--- config.mk ---
export PLATFORM = asap7
export DESIGN_NAME = pixel_window_3x3
export DESIGN_NICKNAME = d
export VERILOG_FILES = /design/src/rtl/pixel_window_3x3.sv
export SDC_FILE = /design/constraint.sdc
export NUM_CORES = 1
export LEC_CHECK = 0
export BUFFER_PORTS_ARGS = -buffer_cell BUFx2_ASAP7_75t_R
export CORE_MARGIN = 1
export CORE_UTILIZATION = 55
export CORNER = BC
export CTS_CLUSTER_SIZE = 20
export DETAILED_ROUTE_END_ITERATION = 8
export PLACE_DENSITY = 0.78
export SLEW_MARGIN = 20
export SYNTH_ARGS = -nofsm -noshare
export SYNTH_HDL_FRONTEND = slang
export SYNTH_SLANG_ARGS = --single-unit
export TNS_END_PERCENT = 20
--- constraint.sdc ---
# times in ps, capacitances in fF
create_clock -name clk -period 210 [get_ports clk]
set_input_delay 21 -clock clk [delete_from_list [all_inputs] [get_ports clk]]
set_output_delay 21 -clock clk [all_outputs]
set_load 1 [all_outputs]
--- src/rtl/pixel_window_3x3.sv ---
// Streaming 3x3 neighbourhood generator: two line buffers feed a 3x3 shift window
// whose contents, with the centre coordinates, go straight to the sharpening stage.
module pixel_window_3x3 #(
   parameter  int PIX_W = 8,
   parameter  int IMG_W = 16,
   parameter  int IMG_H = 16,
   localparam int CW    = $clog2(IMG_W),
   localparam int RW    = $clog2(IMG_H)
) (
   input  logic               clk,
   input  logic               reset,
   input  logic               pix_in_valid,
   input  logic [PIX_W-1:0]   pix_in,
   output logic               win_valid,
   output logic [9*PIX_W-1:0] win,
   output logic [RW-1:0]      win_row,
   output logic [CW-1:0]      win_col,
   output logic               frame_done
);

   // Handshake: pix_in_valid qualifies pix_in for one cycle; win_valid qualifies
   // win/win_row/win_col for one cycle. There is no ready: every valid is consumed.

   localparam logic [CW-1:0] COL_LAST = CW'(IMG_W - 1);
   localparam logic [RW-1:0] ROW_LAST = RW'(IMG_H - 1);

   logic [CW-1:0]    col;
   logic [RW-1:0]    row;
   logic             col_last;
   logic             row_last;
   logic [PIX_W-1:0] lb0 [IMG_W];
   logic [PIX_W-1:0] lb1 [IMG_W];
   logic [PIX_W-1:0] t0;
   logic [PIX_W-1:0] t1;

   assign col_last = (col == COL_LAST);
   assign row_last = (row == ROW_LAST);
   assign t0       = lb0[col];
   assign t1       = lb1[col];

   always_ff @(posedge clk or negedge reset) begin
      if (!reset) begin
         col <= '0;
         row <= '0;
      end else if (pix_in_valid) begin
         if (col_last) begin
            col <= '0;
            row <= row_last ? '0 : row + RW'(1);
         end else begin
            col <= col + CW'(1);
         end
      end
   end

   // Line buffers are never cleared; output gating on row/col hides stale data.
   always_ff @(posedge clk) begin
      if (pix_in_valid) begin
         lb0[col] <= t1;
         lb1[col] <= pix_in;
      end
   end

   // The shift window is the output register itself: element k=3*r+c.
   always_ff @(posedge clk or negedge reset) begin
      if (!reset) begin
         win        <= '0;
         win_row    <= '0;
         win_col    <= '0;
         win_valid  <= 1'b0;
         frame_done <= 1'b0;
      end else begin
         win_valid  <= pix_in_valid && (row >= RW'(2)) && (col >= CW'(2));
         frame_done <= pix_in_valid && row_last && col_last;
         if (pix_in_valid) begin
            for (int r = 0; r < 3; r++) begin
               win[(3*r)*PIX_W   +: PIX_W] <= win[(3*r+1)*PIX_W +: PIX_W];
               win[(3*r+1)*PIX_W +: PIX_W] <= win[(3*r+2)*PIX_W +: PIX_W];
            end
            win[2*PIX_W +: PIX_W] <= t0;
            win[5*PIX_W +: PIX_W] <= t1;
            win[8*PIX_W +: PIX_W] <= pix_in;
            win_row <= row - RW'(1);
            win_col <= col - CW'(1);
         end
      end
   end

endmodule
==> reports/qor.txt, run 1 <==
Inst Count DP: 2068
Worst VDD drop: 14.3 mV
synthesized area: 232 sq um
Final period util: 105%
Final #Nets: 2010
status: finished, violations left
clock buffer depth: 3
CP startpoint: col[1]$_DFFE_PN0P_
total power: 14.0 mW
TritonCTS buffer count: 40
gr ovfl total: 0
worst-path maximum fanout: 29
min cycle time layout: 219 ps
first-pass GRT wire length: 7.66 mm
Post-Route Setup TNS: -69.3 ps
die width: 22.5 microns
crit path DAT: 277 ps
CP required: 268 ps
Post-Route WL: 4.99 mm
GPL Wtd Cong: 0.591
Die ar.: 508 sq um
Final HPWL DP: 3.38 mm
TritonCTS clock tree: done
max_cap viols: 0
Hold Slack: 4.54 ps
Register Area: 108 sq um
first-pass detailed-route iteration total: 4
Final Max Slew Viols: 0
Register-to-Register Path Depth: 7
Max Clock Freq: 4.56 GHz
sequential area share after synthesis: 46.7%
ANT cells: 0
Hold Violations, Final: 0
Starting Density: 56.0%
layout cell share with drive strength beyond 1: 35.8%
leading area contributor after synthesis: DFFHQNx1
H-Tree Depth: 2
Area Overhead vs Synth: 13.6%
drt via density: 7.47
Final Setup Violations: 17
CP endpoint kind: flip-flop
startpoint class of the critical path: flip-flop
most frequent cells in the layout: NAND2x1 (274), DFFHQNx1 (256), OA21x2 (218)
Yosys top cell area share: 32.2%
Mapped Cells: 1751
FF-to-FF End: win[44]$_DFFE_PN0P_
CTS Root Cell: BUFx4
Sink Count: 345
number of global-route vias before repair: 14287
Core Footprint: 414 sq um
I/O pin cnt: 93
final worst slack: -9.46 ps
Hold WC Path Type: input port to flip-flop
commonest non-fill, non-tap cell in the layout: NAND2x1
1st-iter DRT viols: 437
FF-to-FF Start: col[1]$_DFFE_PN0P_
reg2reg setup slack: -9 ps
DRT antenna net count: 0
count of different cell masters after synthesis: 30
Clock Latency Late Sink: 73 ps
DR DRC count: 0
pwr dens: 53200 nW/um^2
Synth Area per Inst: 0.133 sq um
RSZ-0062 raised after global routing: true
clock-pin slew on the worst setup and hold paths: 12 ps
Final Non-Filler Cells: 2175
vias: 16257
Multi-input gate area: 106 sq um
number of port buffers: 92
Synth warnings: 2
crit path kind: flip-flop to flip-flop
ranking of synthesized cells by area: DFFHQNx1 (32%), DFFASRHQNx1 (15%), NAND2x1 (11%), OA21x2 (9.6%), AO21x1 (7.2%)
die height: 22.5 microns
largest net degree at the start of global routing: 59
CP Capture Point: win[44]$_DFFE_PN0P_
failing checks: negative setup slack
headroom to the max-slew limit: 63.8%
LEAKAGE: 155 nW
wire per inst: 2.30 microns
row count: 75
fillers: 2044
Overall Global Routing Usage: 11.7%
Yosys reg bits: 345
Setup Skew: 4.87 ps
Worst Tran Pin Value: 116 ps
critical path, stage by stage, from the launching register on:
cell	delay, ps
DFFASRHQNx1	46
BUFx6f	21
BUFx12f	15
NAND2x1	19
OA211x2	22
AO21x1	16
AO22x1	24
AO221x1	22
worst min-delay path by stage:
stage                         start                   end  cells past startpoint
final                     pix_in[5]  lb1[12][5]$_DFFE_PP_                      5
after detailed placement      reset    win[6]$_DFFE_PN0P_                      1
after floorplan               reset    col[0]$_DFFE_PN0P_                      0
after CTS                 pix_in[5]  lb1[12][5]$_DFFE_PP_                      5
after global placement        reset    win[6]$_DFFE_PN0P_                      1
after global routing      pix_in[5]  lb1[12][5]$_DFFE_PP_                      5
synthesized netlist by cell type:
| cell | instances |
|---|---|
| OAI22x1 | 1 |
| AND5x1 | 15 |
| BUFx6f | 1 |
| BUFx4f | 1 |
| DFFHQNx1 | 256 |
| OR3x1 | 5 |
| AO22x1 | 9 |
| AOI21x1 | 32 |
| NAND2x1 | 281 |
| OA211x2 | 59 |
| BUFx3 | 16 |
| AO221x1 | 8 |
| AO21x1 | 191 |
| INVx1 | 178 |
| OAI21x1 | 10 |
| AND3x1 | 22 |
| AND4x1 | 16 |
| XNOR2x2 | 9 |
| OR2x2 | 19 |
| AO32x1 | 5 |
| NOR2x1 | 101 |
| XOR2x2 | 2 |
| OA22x2 | 22 |
| OR4x1 | 10 |
| BUFx2 | 113 |
| OA21x2 | 218 |
| INVx2 | 2 |
| TIEHIx1 | 1 |
| DFFASRHQNx1 | 89 |
| AND2x2 | 59 |
state kept, by name, indices dropped and copies added (netlist names):
name,count
lb0,128
lb1,128
win,72
col,4
row,4
win_row,4
win_col,3
frame_done,1
win_valid,1
through the flow:
stage | setup WS, ps | area [sq um] | util (%)
CTS | -1.02 | 262 | 63.2
detailed placement | -3.83 | 250 | 60.2
floorplan | 0.882 | 236 | -
global placement | -1.32 | 250 | 60.2
global route | -7.14 | 264 | 63.6
finish | -9.46 | 264 | 63.6
routing by layer:
| metal | vias up | part of all wire (%) | GRT usage [%] | wire (microns) |
|---|---|---|---|---|
| M7 | - | 0 | 0 | 0 |
| M6 | 0 | 0.060 | 0 | 3 |
| M5 | 2 | 2.6 | 2.43 | 130 |
| M4 | 111 | 12 | 2.63 | 599 |
| M3 | 1041 | 47 | 22.8 | 2340 |
| M2 | 8935 | 38 | 29.4 | 1920 |
| M1 | 6168 | - | - | - |
report_power, final:
| group | total (mW) | internal, mW | switching [mW] |
|---|---|---|---|
| registers | 5.34 | 4.49 | 0.853 |
| clock network | 1.92 | 1.05 | 0.868 |
| logic | 6.75 | 3.65 | 3.11 |
cell type report:
type                    count  share of cell area (%)
clock buffers              65                    3.45
clock inverters             3                  0.0774
inverters                 180                    3.00
multi-input cells        1094                    40.3
flip-flops and latches    345                    41.1
well taps                 150                    1.66
tie cells                  89                    1.48
repair buffers            249                    8.88
timing repair:
| action | 4_1_cts | 5_1_grt |
|---|---|---|
| pin swaps | 0 | 6 |
| setup buffers | 1 | 1 |
| cloned | 0 | 2 |
| gates resized for setup | 8 | 26 |
| hold buffers | 34 | 1 |
| setup endpoints to repair | 20 | 39 |
| endpoints found under the hold margin | 231 | 1 |
kinds of logic (layout without fill, tap and decap cells):
logic type / count (synthesis) / count (layout) / synth area share [%]
xor+xnor: 11 / 11 / 0.760
flops: 345 / 345 / 46.7
simple gates: 528 / 528 / 20.3
buf+inv: 311 / 497 / 7.67
other cells: 1 / 89 / 0.0189
compound gates: 555 / 555 / 24.6
Note: power is estimated with default switching activity, not from simulation.
==> run 2: changes to the inputs <==
--- a/config.mk
+++ b/config.mk
@@ -5,7 +5,7 @@
 export SDC_FILE = /design/constraint.sdc
 export NUM_CORES = 1
 export LEC_CHECK = 0
-export BUFFER_PORTS_ARGS = -buffer_cell BUFx2_ASAP7_75t_R
+export BUFFER_PORTS_ARGS = -buffer_cell BUFx4_ASAP7_75t_R
 export CORE_MARGIN = 1
 export CORE_UTILIZATION = 55
 export CORNER = BC
==> run 2 against run 1 <==
Net effect: the flow still finishes with violations (negative setup slack); final cell count is 0.41% lower; routed wire length fell by 0.16%; worst setup slack worse by 2.1 ps; sequential power about the same; register-to-register slack lost 2 ps; non-clock buffer count down 11; sequential cell count unchanged; critical path type unchanged; largest cell class unchanged; largest power group unchanged; highest routed layer is now M5.
==> reports/qor.txt, run 2 (synthesis results as in run 1) <==
failing checks: negative setup slack
1st-iter DRT viols: 323 (-26%)
Final Max Slew Viols: 0 (unchanged)
final cell utilization of the core: 63.9% (+0.31 points)
pwr dens: 53100 nW/um^2 (about the same)
first-pass detailed-route iteration total: 4 (unchanged)
status: finished, violations left
Worst Tran Pin Value: 220 ps (+104 ps)
row count: 75 (unchanged)
Inst Count DP: 2061 (-0.34%)
Overall Global Routing Usage: 11.8% (+0.12 points)
DRT antenna net count: 0 (unchanged)
CP endpoint kind: flip-flop
final worst slack: -11.6 ps (-2.09 ps)
min cycle time layout: 222 ps (+2.09 ps)
CP required: 277 ps (+9 ps)
largest net degree at the start of global routing: 79 (+34%)
number of port buffers: 92 (unchanged)
worst-path maximum fanout: 38 (+31%)
crit path DAT: 289 ps (+11 ps)
Die ar.: 508 sq um (unchanged)
M2 wire length: 1.93 mm (+0.26%)
I/O pin cnt: 93 (unchanged)
CTS Root Cell: BUFx4
first-pass GRT wire length: 7.72 mm (+0.84%)
clock buffer depth: 3 (unchanged)
DR DRC count: 0 (unchanged)
Area Overhead vs Synth: 14.2%
gr ovfl total: 0 (unchanged)
headroom to the max-slew limit: 31.3% (-32 points)
GPL Wtd Cong: 0.574 (-2.8%)
Final Setup Violations: 18 (+1)
Hold Violations, Final: 0 (unchanged)
Worst VDD drop: 14.7 mV (+2.4%)
TritonCTS clock tree: done
Starting Density: 56.0% (unchanged)
Post-Route WL: 4.99 mm (-0.16%)
Clock Latency Late Sink: 74 ps (about the same)
Largest stage delay, worst path: 46 ps (about the same)
number of global-route vias before repair: 14301 (+0.098%)
M3 wire length: 2.39 mm (+2.1%)
max_cap viols: 0 (unchanged)
die height: 22.5 microns (unchanged)
Final period util: 106% (+1.0 points)
Sink Count: 345 (unchanged)
drt via density: 7.41 (-0.85%)
Hold WC Path Type: input port to flip-flop
H-Tree Depth: 2 (unchanged)
startpoint class of the critical path: flip-flop
Final HPWL DP: 3.41 mm (+0.72%)
Top Registers: lb0 x128, lb1 x128, win x72
die width: 22.5 microns (unchanged)
M4 wire length: 575 microns (-4.0%)
Final Non-Filler Cells: 2166 (-0.41%)
RSZ-0062 raised after global routing: true
LEAKAGE: 157 nW (+1.1%)
clock-pin slew on the worst setup and hold paths: 12 ps (about the same)
Post-Route Setup TNS: -92.5 ps (-23.1 ps)
most frequent cells in the layout: NAND2x1 (279), DFFHQNx1 (256), OA21x2 (218)
CP max stage cell: DFFASRHQNx1
vias: 16052 (-1.3%)
placed inst area: 252 sq um (+0.78%)
Core Footprint: 414 sq um (unchanged)
Final Cell Area: 265 sq um (+0.48%)
Final #Nets: 1999 (-0.55%)
TritonCTS buffer count: 40 (unchanged)
crit path cell chain: BUFx3 -> BUFx3 -> BUFx10 -> NAND2x2 -> BUFx3 -> OAI22x1 -> OR3x1 -> AO221x1
ANT cells: 0 (unchanged)
crit path kind: flip-flop to flip-flop
layout cell share with drive strength beyond 1: 35.1% (-0.73 points)
wire per inst: 2.30 microns (+0.25%)
Max Clock Freq: 4.51 GHz (-0.94%)
worst slack, placed: -1.85 ps (+1.98 ps)
commonest non-fill, non-tap cell in the layout: NAND2x1
Setup Skew: 4.33 ps (-0.535 ps)
Top cell by count, worst path: BUFx3
==> run 2: changes by cell type in the layout (fill, tap and decap cells not counted), moves of 3 or more <==
cell,change
AO22x1,+5
BUFx4f,+4
NAND2x2,-5
NAND2x1,+5
BUFx2,-95
BUFx6f,+6
BUFx4,+91
AO22x2,-5
BUFx3,-10
BUFx12f,-3
==> run 2: what timing repair did <==
item                                    CTS  global route
hold endpoints to repair                199             0
endpoints found under the setup margin    9            83
pin swaps                                 0             3
resized for setup                         8            19
setup buffers                             1             4
hold buffers                             30             0
==> run 2: area by class of cell <==
cell class	instances	area [sq um]
well taps	150	4.37
fillers	2049	150
inverters	180	7.95
multi-input cells	1094	106
repair buffers	238	24.6
clock inverters	1	0.0437
flip-flops and latches	345	108
tie cells	89	3.89
clock buffers	69	9.55
==> run 2: through the flow <==
step | total power, mW | hold slack [ps]
floorplan | 10.5 | 4.10
global placement | 11.9 | 36.0
detailed placement | 12.0 | 36.4
CTS | 14.0 | 1.65
global route | 14.5 | 0.923
finish | 14.1 | 6.81
==> run 2: layer usage <==
layer | up-vias | GRT usage [%] | share of wire, %
M6 | 0 | 0 | 0
M7 | - | 0 | 0
M3 | 1008 | 23.7 | 48
M5 | 0 | 1.55 | 1.9
M4 | 109 | 3.16 | 12
M1 | 6148 | - | -
M2 | 8787 | 29.2 | 39
==> run 2: power breakdown <==
group	leakage [nW]	internal, mW	switching (mW)
Sequential	47.7	4.49	0.845
Clock	7.83	1.09	0.859
Combinational	102	3.72	3.07
Total	157	9.30	4.78
==> run 2: worst max-delay path, delay by kind of cell, from the launching register on <==
family,cells,cell delay (ps)
compound gates,2,31
flops,1,46
simple gates,2,40
buf+inv,4,78
==> run 2: worst paths after layout <==
check,startpoint,to,slack (ps),cells after the start
worst max-delay path,col[0]$_DFFE_PN0P_,win[47]$_DFFE_PN0P_,-12,8
worst min-delay path,pix_in[6],lb1[12][6]$_DFFE_PP_,7,5
worst max register to register,col[0]$_DFFE_PN0P_,win[47]$_DFFE_PN0P_,-12,8
worst min register to register,lb0[4][5]$_DFFE_PP_,lb0[4][5]$_DFFE_PP_,37,1
max in group asynchronous,reset,win[71]$_DFFE_PN0P_,140,5
min in group asynchronous,reset,win[18]$_DFFE_PN0P_,10,6
